<file path="config.mk">
export PLATFORM = asap7
export DESIGN_NAME = minv_shreg_bank_flat
export DESIGN_NICKNAME = d
export VERILOG_FILES = /design/src/rtl/minv_pkg.sv /design/src/rtl/minv_shreg_bank_if.sv /design/src/rtl/minv_word_mux.sv /design/src/rtl/minv_shreg_bank.sv /design/src/flat_wrapper.sv
export SDC_FILE = /design/constraint.sdc
export NUM_CORES = 1
export LEC_CHECK = 0
export ABC_CLOCK_PERIOD_IN_PS = 420
export BUFFER_PORTS_ARGS = -buffer_cell BUFx2_ASAP7_75t_R
export CAP_MARGIN = 20
export CORE_MARGIN = 2.5
export CORE_UTILIZATION = 31
export CORNER = BC
export CTS_BUF_LIST = BUFx4_ASAP7_75t_R BUFx8_ASAP7_75t_R
export DETAILED_ROUTE_END_ITERATION = 10
export PLACE_DENSITY_LB_ADDON = 0.15
export SYNTH_ARGS = -nofsm -noshare
export SYNTH_HDL_FRONTEND = slang
export SYNTH_SLANG_ARGS = --single-unit
</file>
<file path="constraint.sdc">
# times in ps, capacitances in fF
create_clock -name clk -period 420 [get_ports clk]
set_input_delay 21 -clock clk [delete_from_list [all_inputs] [get_ports clk]]
set_output_delay 21 -clock clk [all_outputs]
set_load 5 [all_outputs]
</file>
<file path="src/rtl/minv_pkg.sv">
// Shared op encodings, STRIP FSM states and per-word next-value selects for minv_shreg_bank.
// Optional SHL1 support is enabled with MINV_SHL_EN.
package minv_pkg;

  typedef enum logic [2:0] {
    OP_NOP   = 3'd0,
    OP_LOAD  = 3'd1,
    OP_ROT   = 3'd2,
    OP_SHR1  = 3'd3,
    OP_STRIP = 3'd4,
    OP_SHL1  = 3'd5
  } op_e;

  typedef enum logic [1:0] {
    S_IDLE,
    S_RUN,
    S_DONE
  } state_e;

  // SEL_WORD covers both LOAD and ROT; only the top word's source differs.
  typedef enum logic [2:0] {
    SEL_HOLD,
    SEL_WORD,
    SEL_SHR,
    SEL_SHL,
    SEL_CLR
  } sel_e;

endpackage

</file>
<file path="src/rtl/minv_shreg_bank_if.sv">
// Command-side bundle of minv_shreg_bank: handshake, opcode, load word and shift-in bit.
interface minv_shreg_bank_if #(
  parameter int unsigned WORD_W = 32
) ();
  logic              cmd_valid;
  logic              cmd_ready;
  logic [2:0]        cmd_op;
  logic [WORD_W-1:0] wr_data;
  logic              bit_in;

  modport master (
    output cmd_valid,
    output cmd_op,
    output wr_data,
    output bit_in,
    input  cmd_ready
  );

  modport slave (
    input  cmd_valid,
    input  cmd_op,
    input  wr_data,
    input  bit_in,
    output cmd_ready
  );
endinterface

</file>
<file path="src/rtl/minv_word_mux.sv">
// Next-value select for one word of the shift register bank.
// The shift-left path exists only when MINV_SHL_EN is defined.
module minv_word_mux
  import minv_pkg::*;
#(
  parameter int unsigned WORD_W = 32
) (
  input  sel_e              sel_i,
  input  logic [WORD_W-1:0] cur_i,
  input  logic [WORD_W-1:0] up_word_i,
  input  logic              up_bit_i,
`ifdef MINV_SHL_EN
  input  logic              dn_bit_i,
`endif
  output logic [WORD_W-1:0] nxt_o
);

  always_comb begin
    nxt_o = cur_i;
    case (sel_i)
      SEL_WORD: nxt_o = up_word_i;
      SEL_SHR:  nxt_o = {up_bit_i, cur_i[WORD_W-1:1]};
`ifdef MINV_SHL_EN
      SEL_SHL:  nxt_o = {cur_i[WORD_W-2:0], dn_bit_i};
`endif
      SEL_CLR:  nxt_o = '0;
      default:  nxt_o = cur_i;
    endcase
  end

endmodule

</file>
<file path="src/rtl/minv_shreg_bank.sv">
// Multi-word load/rotate/shift register bank with a trailing-zero STRIP command.
// Define MINV_SHL_EN to enable op 5 (SHL1); otherwise op 5 is a NOP.
module minv_shreg_bank
  import minv_pkg::*;
#(
  parameter int unsigned WORD_W = 32,
  parameter int unsigned NWORDS = 8,
  parameter int unsigned CNT_W  = $clog2(WORD_W * NWORDS + 1)
) (
  input  logic                       clk,
  input  logic                       rst,
  input  logic                       clr,
  minv_shreg_bank_if.slave           cmd,
  output logic [WORD_W*NWORDS-1:0]   reg_q,
  output logic [WORD_W-1:0]          rd_data,
  output logic                       bit_out,
  output logic                       msb_out,
  output logic                       is_zero,
  output logic                       is_odd,
  output logic                       busy,
  output logic                       done,
  output logic [CNT_W-1:0]           strip_cnt
);

  localparam int unsigned TOTAL = WORD_W * NWORDS;

  logic [TOTAL-1:0]  data_q, data_d;
  state_e            state_q, state_d;
  logic [CNT_W-1:0]  cnt_q, cnt_d;
  sel_e              sel;
  logic              is_load;
  logic              accept;
  logic [WORD_W-1:0] top_word;
  logic              top_bit;

  assign cmd.cmd_ready = (state_q == S_IDLE) & ~clr & ~rst;
  assign accept        = cmd.cmd_valid & cmd.cmd_ready;

  // Top word refills from wr_data on LOAD and from word 0 on ROT; STRIP shifts in zeros.
  assign top_word = is_load ? cmd.wr_data : data_q[WORD_W-1:0];
  assign top_bit  = (state_q == S_RUN) ? 1'b0 : cmd.bit_in;

  for (genvar i = 0; i < NWORDS; i++) begin : g_word
    logic [WORD_W-1:0] up_word;
    logic              up_bit;
    if (i == NWORDS - 1) begin : g_top
      assign up_word = top_word;
      assign up_bit  = top_bit;
    end else begin : g_mid
      assign up_word = data_q[(i+1)*WORD_W +: WORD_W];
      assign up_bit  = data_q[(i+1)*WORD_W];
    end
`ifdef MINV_SHL_EN
    logic dn_bit;
    if (i == 0) begin : g_bot
      assign dn_bit = cmd.bit_in;
    end else begin : g_up
      assign dn_bit = data_q[i*WORD_W-1];
    end
`endif
    minv_word_mux #(
      .WORD_W(WORD_W)
    ) u_mux (
      .sel_i    (sel),
      .cur_i    (data_q[i*WORD_W +: WORD_W]),
      .up_word_i(up_word),
      .up_bit_i (up_bit),
`ifdef MINV_SHL_EN
      .dn_bit_i (dn_bit),
`endif
      .nxt_o    (data_d[i*WORD_W +: WORD_W])
    );
  end

  always_comb begin
    state_d = state_q;
    cnt_d   = cnt_q;
    sel     = SEL_HOLD;
    is_load = 1'b0;
    if (clr) begin
      state_d = S_IDLE;
      sel     = SEL_CLR;
    end else begin
      unique case (state_q)
        S_IDLE: begin
          if (accept) begin
            case (op_e'(cmd.cmd_op))
              OP_LOAD: begin
                sel     = SEL_WORD;
                is_load = 1'b1;
              end
              OP_ROT:  sel = SEL_WORD;
              OP_SHR1: sel = SEL_SHR;
              OP_STRIP: begin
                cnt_d   = '0;
                state_d = (data_q[0] | is_zero) ? S_DONE : S_RUN;
              end
`ifdef MINV_SHL_EN
              OP_SHL1: sel = SEL_SHL;
`endif
              default: ;
            endcase
          end
        end
        S_RUN: begin
          sel   = SEL_SHR;
          cnt_d = cnt_q + CNT_W'(1);
          if (data_q[1]) state_d = S_DONE;
        end
        S_DONE:  state_d = S_IDLE;
        default: state_d = S_IDLE;
      endcase
    end
  end

  always_ff @(posedge clk) begin
    if (rst) begin
      data_q  <= '0;
      state_q <= S_IDLE;
      cnt_q   <= '0;
    end else begin
      data_q  <= data_d;
      state_q <= state_d;
      cnt_q   <= cnt_d;
    end
  end

  assign reg_q     = data_q;
  assign rd_data   = data_q[WORD_W-1:0];
  assign bit_out   = data_q[0];
  assign msb_out   = data_q[TOTAL-1];
  assign is_zero   = ~|data_q;
  assign is_odd    = data_q[0];
  assign busy      = (state_q != S_IDLE);
  assign done      = (state_q == S_DONE);
  assign strip_cnt = cnt_q;

endmodule

</file>
<file path="src/flat_wrapper.sv">
// flat-port wrapper written by rule: the top's interface ports become plain ports
module minv_shreg_bank_flat import minv_pkg::*;
#(
  parameter int unsigned WORD_W = 32,
  parameter int unsigned NWORDS = 8,
  parameter int unsigned CNT_W  = $clog2(WORD_W * NWORDS + 1)
)
  (clk, rst, clr, reg_q, rd_data, bit_out, msb_out, is_zero, is_odd, busy, done, strip_cnt, cmd_cmd_valid, cmd_cmd_op, cmd_wr_data, cmd_bit_in, cmd_cmd_ready);
  minv_shreg_bank_if #(.WORD_W(WORD_W)) cmd_i ();
  input  logic clk;
  input  logic rst;
  input  logic clr;
  output logic [WORD_W*NWORDS-1:0] reg_q;
  output logic [WORD_W-1:0] rd_data;
  output logic bit_out;
  output logic msb_out;
  output logic is_zero;
  output logic is_odd;
  output logic busy;
  output logic done;
  output logic [CNT_W-1:0] strip_cnt;
  input wire logic [$bits(cmd_i.cmd_valid)-1:0] cmd_cmd_valid;
  input wire logic [$bits(cmd_i.cmd_op)-1:0] cmd_cmd_op;
  input wire logic [$bits(cmd_i.wr_data)-1:0] cmd_wr_data;
  input wire logic [$bits(cmd_i.bit_in)-1:0] cmd_bit_in;
  output wire logic [$bits(cmd_i.cmd_ready)-1:0] cmd_cmd_ready;
  assign cmd_i.cmd_valid = cmd_cmd_valid;
  assign cmd_i.cmd_op = cmd_cmd_op;
  assign cmd_i.wr_data = cmd_wr_data;
  assign cmd_i.bit_in = cmd_bit_in;
  assign cmd_cmd_ready = cmd_i.cmd_ready;
  minv_shreg_bank #(.WORD_W(WORD_W), .NWORDS(NWORDS), .CNT_W(CNT_W)) u_core (.clk(clk), .rst(rst), .clr(clr), .cmd(cmd_i), .reg_q(reg_q), .rd_data(rd_data), .bit_out(bit_out), .msb_out(msb_out), .is_zero(is_zero), .is_odd(is_odd), .busy(busy), .done(done), .strip_cnt(strip_cnt));
endmodule
</file>
======== After elaboration in Yosys (flattened, before gate mapping) ========
Cells that the tools add are included.
operators by class
  multiplexer cells ....................... 26
  bitwise operators ....................... 6
  eq/ne operators ......................... 12
  add/subtract/negate cells ............... 1
  reductions and logical operators ........ 10
operators with widths
  kind                                                   count
  case mux 32 bit (3 select lines)                       8
  OR reduction 256 bit                                   1
  two-way mux 32 bit                                     1
  two-way mux 9 bit                                      2
  case mux 9 bit (2 select lines)                        1
  adder 9 x 1 -> 9 bit, second input constant            1
  == test 3 x 2 -> 1 bit, second input constant          3
  two-way mux 2 bit                                      4
  case mux 2 bit (2 select lines)                        2
  == test 3 x 1 -> 1 bit, second input constant          2
  == test 3 bit, second input constant                   2
  two-way mux 3 bit                                      2
  case mux 3 bit (2 select lines)                        1
  two-way mux 1 bit                                      5
  inequality test 2 x 1 -> 1 bit, second input constant  2
  AND reduction 4 bit                                    1
  nonzero test 2 bit                                     2
  OR reduction 2 bit                                     2
  bitwise AND 1 bit                                      3
  AND reduction 3 bit                                    1
  nonzero test 3 bit                                     1
  == test 2 x 1 -> 1 bit, second input constant          1
  == test 2 bit, second input constant                   1
  zero test 2 bit                                        1
  4 further kinds                                        5
storage, ports and cells
  output and inout port bits .............. 304
  register bits ........................... 267
  word-level logic and storage cells ...... 58
  bits of input ports ..................... 40

======== Depth between registers and ports, before layout ========
Gate-level depths: netlist (run 1).
  depth in word-level cells ............... 9
  gate-level depth with buffers ........... 10
  mapped depth without buffers ............ 6

======== Cells and area by module ========
From an unflattened synthesis (run 1), not the netlist that was laid out.
unflattened totals
  cell total of the unflattened synthesis .. 2275
  area, all modules ....................... 266.566 um^2
by module, submodules not included
  module           sequential area each (um^2)  times used  cells each  area an instance (um^2)
  minv_shreg_bank  77.857                       1           1059        137.796
  minv_word_mux    0.000                        8           152         16.096

======== Least setup slack after synthesis (run 1) ========
OpenSTA, ideal clock, no wires.
  path kind ............................... register to register
  start ................................... register u_core.state_q[0]
  end ..................................... register u_core.data_q[1] (netlist: u_core.reg_q[1])
  clock period less this slack ............ 227.7 ps
  setup slack ............................. 192.3 ps
  stages on the path, launching flop included .. 10
  setup time .............................. 15.3 ps
  buffers on the path ..................... 3
  arrival ................................. 212.3 ps
  required time ........................... 404.7 ps
  cell sequence ........................... DFFHQNx1 > AND2x2 > AND5x2 > AO221x1 > BUFx3 > AOI21x1 > BUFx6f > BUFx6f > AO21x1 > AOI21x1
on the way
  cells in the longest elaborated chain, start to end .. 9
  elaborated cells on any way between the ends .. 13
  classes of those cells .................. eq/ne (4); mux (4); bitwise (3); reduce/logical (2)
ends and longest elaborated chain
  element                                                                        line                                          RTL
  start, declared                                                                minv_shreg_bank.sv:28                         state_e state_q, state_d;
  start signal, assigned                                                         minv_shreg_bank.sv:123                        state_q <= state_d;
  zero test 2 bit                                                                minv_shreg_bank.sv:36, minv_shreg_bank.sv:84
  bitwise AND 1 bit (2 in series)                                                minv_shreg_bank.sv:36                         assign cmd.cmd_ready = (state_q == S_IDLE) & ~clr & ~rst;
  bitwise AND 1 bit                                                              minv_shreg_bank.sv:37                         assign accept = cmd.cmd_valid & cmd.cmd_ready;
  two-way mux 3 bit                                                              minv_shreg_bank.sv:86                         if (accept) begin
  case mux 3 bit (2 select lines) (*)                                            minv_shreg_bank.sv:84                         unique case (state_q)
  two-way mux 3 bit (*)                                                          minv_shreg_bank.sv:80                         if (clr) begin
  == test 3 bit (tied with other cells)                                          minv_word_mux.sv:20                           case (sel_i)
  case mux 32 bit (3 select lines) / nonzero test 3 bit (equally long branches)  -
  end signal, assigned                                                           minv_shreg_bank.sv:122                        data_q <= data_d;
  end, declared                                                                  minv_shreg_bank.sv:27                         logic [TOTAL-1:0] data_q, data_d;
Every way passes the cells marked *; elsewhere a longest branch is shown, timed or not.
A chain may end at the register's enable or synchronous reset.

======== Final worst setup path (run 1) ========
  start ................................... register u_core.state_q[1]
  end ..................................... register u_core.data_q[120] (netlist: u_core.reg_q[120])
Same word-level chain as after synthesis.

==> impl_metrics.json, run 1 <==
{
  "startpoint": "u_core.state_q[1]$_SDFFE_PP0P_",
  "critical_path_required_ps": 469,
  "min_from": "cmd_wr_data[22]",
  "synth-compound-area-share_pct": 43.7,
  "setup_viol": 0,
  "antenna_left": 0,
  "r2r_cells": 6,
  "synth_xor_area_share_pct": 0.358,
  "root_buffer": "BUFx8",
  "slowest_stage": "OA22x2",
  "highest-signal-layer": "M5",
  "postCtsHoldBufs": 83,
  "synth_fp_nets": 1797,
  "dr.pass1.iters": 4,
  "pwr-share-comb_pct": 24.2,
  "ys_seq_elements": 267,
  "port_buffers": 343,
  "rsz0062_at_grt": "false",
  "syn_area_sq_um": 224,
  "async_reset_ff_share_pct": 0,
  "slowest_delay_ps": 59,
  "grt_use_total_pct": 9.42,
  "design.die.area_sq_mm": 0.00102,
  "p_int_w": 0.00184,
  "insertedDiodeCount": 0,
  "seqPwrFrac_pct": 42.8,
  "r2r-start": "u_core.state_q[1]$_SDFFE_PP0P_",
  "drt-total-wl_um": 8400,
  "grt_max_degree": 146,
  "fin_nets": 2098,
  "wl_m2_um": 3320,
  "synth_cell_type_count": 30,
  "tns_ps": 0,
  "drive_above_1_share_pct": 38.3,
  "power_switching_w": 0.000876,
  "tritoncts": "built",
  "worstHoldPathType": "input pin to flip-flop",
  "grt_pass1_wl_um": 11700,
  "clk_pin_slew_ps": 12,
  "dr_wl_m4_um": 872,
  "synth_comb_area_leader": "compound AO/OA/AOI/OAI gates",
  "hold_viol_final": 0,
  "synthCells": 1757,
  "post-route-drc-count": 0,
  "drt_iter0_drc": 443,
  "clock_sinks": 267,
  "setup_slack_ps": 66.1,
  "worstMarginPinSlew_ps": 378,
  "place.gp.congestion": 0.567,
  "critPathMaxFanout": 111,
  "cts_setup_buffers": 0,
  "wire_per_inst_um": 3.61,
  "rrSetupSlack_ps": 66,
  "drv_cap": 0,
  "post-route-cell-area_sq_um": 257,
  "slew_violations": 66,
  "crit_family": "compound AO/OA/AOI/OAI gates",
  "ir_worst_vdd_v": 0.00315,
  "dp.cells": 2183,
  "fin_skew_ps": 3.90,
  "clk_path_buf_depth": 3,
  "layout.cells.non_filler": 2324,
  "rows": 98,
  "synth.yosys.seq_area_share_pct": 34.8,
  "placed_cell_area_sq_um": 242,
  "cts_resized": 0,
  "ios": 344,
  "clk_latency_ps": 63,
  "pwr-share-clk_pct": 33.0,
  "critPathArrivalTime_ps": 403,
  "fin_crit_sh_pct": 84.3,
  "overflow": 0,
  "criticalPathCategory": "flip-flop to flip-flop",
  "dp_slack_ps": 125,
  "status": "finished, violations left",
  "hold-path-endpoint": "u_core.reg_q[246]$_SDFFE_PP0P_",
  "synth_flop_cell": "DFFHQNx1",
  "fp.dieH_um": 31.9,
  "crit_buf_inv": 1,
  "cts_buffers": 35,
  "worstHoldPathCells": 6,
  "slew_headroom_pct": -18.1,
  "crit_chain": "AND2x2, AND5x2, AO221x2, BUFx6f, OA22x2, AOI21x1",
  "yosysWarningCount": 1,
  "grt_pass1_vias": 17110,
  "h-tree-depth": 2,
  "cp-end-kind": "flip-flop",
  "power.density_mw_per_mm2": 10600,
  "fin_crit_ps": 354,
  "via_count": 18859,
  "r2r_end": "u_core.reg_q[120]$_SDFFE_PP0P_",
  "violations": "slew limit",
  "wl_m3_um": 3870,
  "synthToLayoutAreaGrowth_pct": 15.0,
  "start_util_pct": 31.6,
  "syn_avg_cell_area_sq_um": 0.127,
  "synth-simple-area-share_pct": 8.15,
  "synth_fa_ha_area_share_pct": 0,
  "dp_hpwl_um": 5980,
  "clock.fmax_mhz": 2830,
  "die_x_um": 31.9,
  "vias_per_cell": 8.11,
  "setup.worst_path.start_class": "flip-flop",
  "core_area_sq_um": 709,
  "power_leakage_nw": 145,
  "p_sw_share_pct": 32.2
}
-- power groups by stage --
stage          clock network [W]  logic, W  registers, W
2_1_floorplan                  0  0.000530       0.00114
3_3_place_gp                   0  0.000636       0.00119
3_5_place_dp                   0  0.000638       0.00119
4_1_cts                 0.000901  0.000657       0.00116
5_1_grt                 0.000933  0.000681       0.00117
6_report                0.000896  0.000656       0.00116
-- cell usage after synthesis, types with 2 or more instances --
cell type	count	area (sq um)
XNOR2x2	4	0.642
AO21x1	290	25.4
BUFx3	7	0.612
INVx1	272	11.9
AND5x1	45	5.25
DFFHQNx1	267	77.9
NAND2x1	16	1.40
AND4x1	77	7.86
OR4x1	7	0.714
AND2x2	8	0.700
OA22x2	256	37.3
BUFx4f	21	2.45
OA21x2	2	0.204
BUFx6f	29	4.23
AND3x1	5	0.437
NOR2x1	5	0.437
AOI21x1	258	30.1
NAND3x1	2	0.321
OAI21x1	35	4.08
OR2x2	2	0.175
OR3x1	4	0.350
BUFx2	137	9.99
-- through the flow --
stage,hold slack [ps],utilization [%],power [W]
after floorplan,33.3,-,0.00167
after global placement,47.1,34.2,0.00183
after detailed placement,47.5,34.2,0.00183
after CTS,4.16,36.3,0.00272
after global routing,5.04,36.3,0.00278
final,9.04,36.3,0.00272
-- final cells by class --
cell class	count	area (sq um)
Sequential cell	267	77.9
Clock buffer	54	8.65
Fill cell	3611	451
Clock inverter	3	0.190
Inverter	272	11.9
Multi-Input combinational cell	1024	117
Tap cell	246	7.17
Timing Repair Buffer	458	34.9
-- worst register-to-register path, stage delays in order (launching register included) --
cell and delay (ps):
DFFHQNx1 49, AND2x2 27, AND5x2 23, AO221x2 32, BUFx6f 23, OA22x2 177
AOI21x1 10
-- registers in the layout (all words and copies together) (netlist names) --
name              cells
u_core.reg_q        256
u_core.strip_cnt      9
u_core.state_q        2
-- kinds of logic (layout without fill, tap and decap cells) --
family | after synthesis | count (layout)
AOI/OAI and AO/OA | 845 | 845
buffers and inverters | 466 | 787
DFF | 267 | 267
and+or+nand+nor | 174 | 174
xor gates and xnor gates | 5 | 5
-- layout by cell type, fill, tap and decap left out, drive strengths merged --
cell and n:
AO32 1, OAI21 35, AO221 1, OR2 2, NAND3 2, OR3 4, XOR2 1, OR4 7
NOR3 1, AND5 46, OA22 256, AO21 290, AND2 8, NAND2 16, OA211 1, BUF 512
OA21 2, XNOR2 4, AOI21 258, DFFHQN 267, AND4 77, AND3 5, INV 275, OA31 1
NOR2 6
-- worst max path at each step --
stage                                                end  slack (ps)  cells after the start
after floorplan             u_core.reg_q[1]$_SDFFE_PP0P_         192                      9
after global placement     u_core.reg_q[93]$_SDFFE_PP0P_         125                      7
after detailed placement   u_core.reg_q[98]$_SDFFE_PP0P_         125                      7
after CTS                 u_core.reg_q[120]$_SDFFE_PP0P_         123                      7
after global routing      u_core.reg_q[113]$_SDFFE_PP0P_          87                      7
final                     u_core.reg_q[120]$_SDFFE_PP0P_          66                      6
-- per-layer routing --
metal	GRT usage, %	vias to the layer above
M1	-	6850
M2	21.4	10514
M3	18.5	1242
M4	3.71	253
M5	2.22	0
M6	0	0
M7	0	-
(Power assumes the default switching activity.)
==> inputs of run 2 (changes only) <==
Settings changed: ABC_CLOCK_PERIOD_IN_PS 420 to 350.
Clock period 420 ps to 350 ps, I/O delays scaled along.
==> run 2 against run 1 <==
  * The flow still finishes with violations (slew limit)
  * Clock skew rose by 0.78 ps
  * Setup slack worse by 58 ps
  * Cell area down 0.18%
  * Sequential share of layout area up 0.053 points
  * Critical endpoint is now u_core.reg_q[97]$_SDFFE_PP0P_
  * Flip-flop and latch count unchanged
  * Combinational power grew 20%
  * Wire length fell by 0.87%
==> impl_metrics.json, run 2 (synthesized netlist as in run 1, its figures left out) <==
{
  "critPathMaxFanout": 118,
  "grt-busiest-layer": "M2",
  "dp_slack_ps": 84.2,
  "critPathArrivalTime_ps": 392,
  "grt_use_total_pct": 9.33,
  "clock.fmax_mhz": 2920,
  "fin_crit_sh_pct": 97.8,
  "synthToLayoutAreaGrowth_pct": 14.8,
  "final_cell_mix": "BUFx2, AO21x1, INVx1",
  "overflow": 0,
  "design.die.area_sq_mm": 0.00102,
  "m2_usage_pct": 21.4,
  "post-route-drc-count": 0,
  "core_area_sq_um": 709,
  "m4_usage_pct": 3.65,
  "worstMarginPinSlew_ps": 353,
  "vias_per_cell": 8.03,
  "fp.dieH_um": 31.9,
  "dr.pass1.iters": 4,
  "grt_max_degree": 139,
  "grt_pass1_vias": 16906,
  "clk_path_buf_depth": 3,
  "via_count": 18598,
  "antenna_left": 0,
  "largest_reg_flops": 256,
  "drive_above_1_share_pct": 38.0,
  "insertedDiodeCount": 0,
  "power_leakage_nw": 145,
  "drt-total-wl_um": 8320,
  "slew_headroom_pct": -10.2,
  "ios": 344,
  "rows": 98,
  "tritoncts": "built",
  "grt.m3_usage_pct": 18.2,
  "fin_crit_ps": 342,
  "tns_ps": 0,
  "worstHoldPathType": "input pin to flip-flop",
  "port_buffers": 343,
  "setup_viol": 0,
  "clk_latency_ps": 64,
  "wire_per_inst_um": 3.59,
  "fin_skew_ps": 4.68,
  "clock_sinks": 267,
  "fin_nets": 2091,
  "critical_path_required_ps": 399,
  "grt_pass1_wl_um": 11600,
  "h-tree-depth": 2,
  "post-route-cell-area_sq_um": 257,
  "rsz0062_at_grt": "false",
  "cts_buffers": 36,
  "criticalPathCategory": "flip-flop to flip-flop",
  "slew_violations": 43,
  "cp-end-kind": "flip-flop",
  "start_util_pct": 31.6,
  "hold_viol_final": 0,
  "violations": "slew limit",
  "die_x_um": 31.9,
  "dp_hpwl_um": 5970,
  "status": "finished, violations left",
  "holdWs_ps": 3.76,
  "root_buffer": "BUFx8",
  "clk_pin_slew_ps": 11,
  "drv_cap": 0,
  "drt_iter0_drc": 386,
  "ir_worst_vdd_v": 0.00385,
  "place.gp.congestion": 0.566,
  "setup_slack_ps": 7.73,
  "fillers": 3679,
  "final_common_cell": "BUFx2",
  "placed_cell_area_sq_um": 243,
  "power.density_mw_per_mm2": 12600,
  "setup.worst_path.start_class": "flip-flop"
}
[run 2: cell types whose count changed in the layout (fill, tap and decap cells not counted), sizes merged]
| cell | delta |
|---|---|
| INV | +1 |
| BUF | -8 |
[run 2: worst max-delay path: stages, from the launching register on]
cell and delay, ps:
DFFHQNx1 49, AND2x2 27, AND5x2 23, AO221x2 31, BUFx6f 22, OA22x2 57
AOI21x1 9
[run 2: power breakdown]
group | leakage, nW | total [W] | switching, W | internal (W)
logic | 94.7 | 0.000786 | 0.000452 | 0.000334
clock network | 7.33 | 0.00106 | 0.000451 | 0.000613
registers | 43.3 | 0.00140 | 0.000150 | 0.00125
[run 2: per-layer routing]
layer  wire length [um]  up-vias
M1                    -     6836
M5                  329        0
M3                 3830     1147
M4                  832      250
M7                    0        -
M6                    0        0
M2                 3330    10365
[run 2: repair_timing]
| item | CTS | global route |
|---|---|---|
| resized for setup | 0 | 0 |
| hold buffers | 72 | 1 |
| setup buffers | 0 | 0 |
| endpoints found under the hold margin | 34 | 3 |
[run 2: area by class of cell]
class                           instances  area, sq um  area share, %
Inverter                              272         11.9           4.63
Clock inverter                          4        0.277          0.108
Sequential cell                       267         77.9           30.3
Tap cell                              246         7.17           2.79
Multi-Input combinational cell       1024          117           45.4
Timing Repair Buffer                  450         34.6           13.5
Clock buffer                           54         8.43           3.28
[run 2: final timing paths]
| path | to | startpoint | slack, ps | depth (start not counted) |
|---|---|---|---|---|
| setup / recovery | u_core.reg_q[97]$_SDFFE_PP0P_ | u_core.state_q[1]$_SDFFE_PP0P_ | 8 | 6 |
| hold / removal | u_core.strip_cnt[7]$_SDFFE_PP0P_ | rst | 4 | 4 |
| setup reg to reg | u_core.reg_q[97]$_SDFFE_PP0P_ | u_core.state_q[1]$_SDFFE_PP0P_ | 8 | 6 |
| hold reg to reg | u_core.strip_cnt[3]$_SDFFE_PP0P_ | u_core.strip_cnt[3]$_SDFFE_PP0P_ | 49 | 2 |
[run 2: stage by stage]
stage	utilization [%]	power, W	instances
6_report	36.3	0.00325	2317
5_1_grt	36.3	0.00332	2317
4_1_cts	36.2	0.00325	2315
3_5_place_dp	34.2	0.00219	2185
3_3_place_gp	34.2	0.00219	2185
2_1_floorplan	-	0.00201	1757
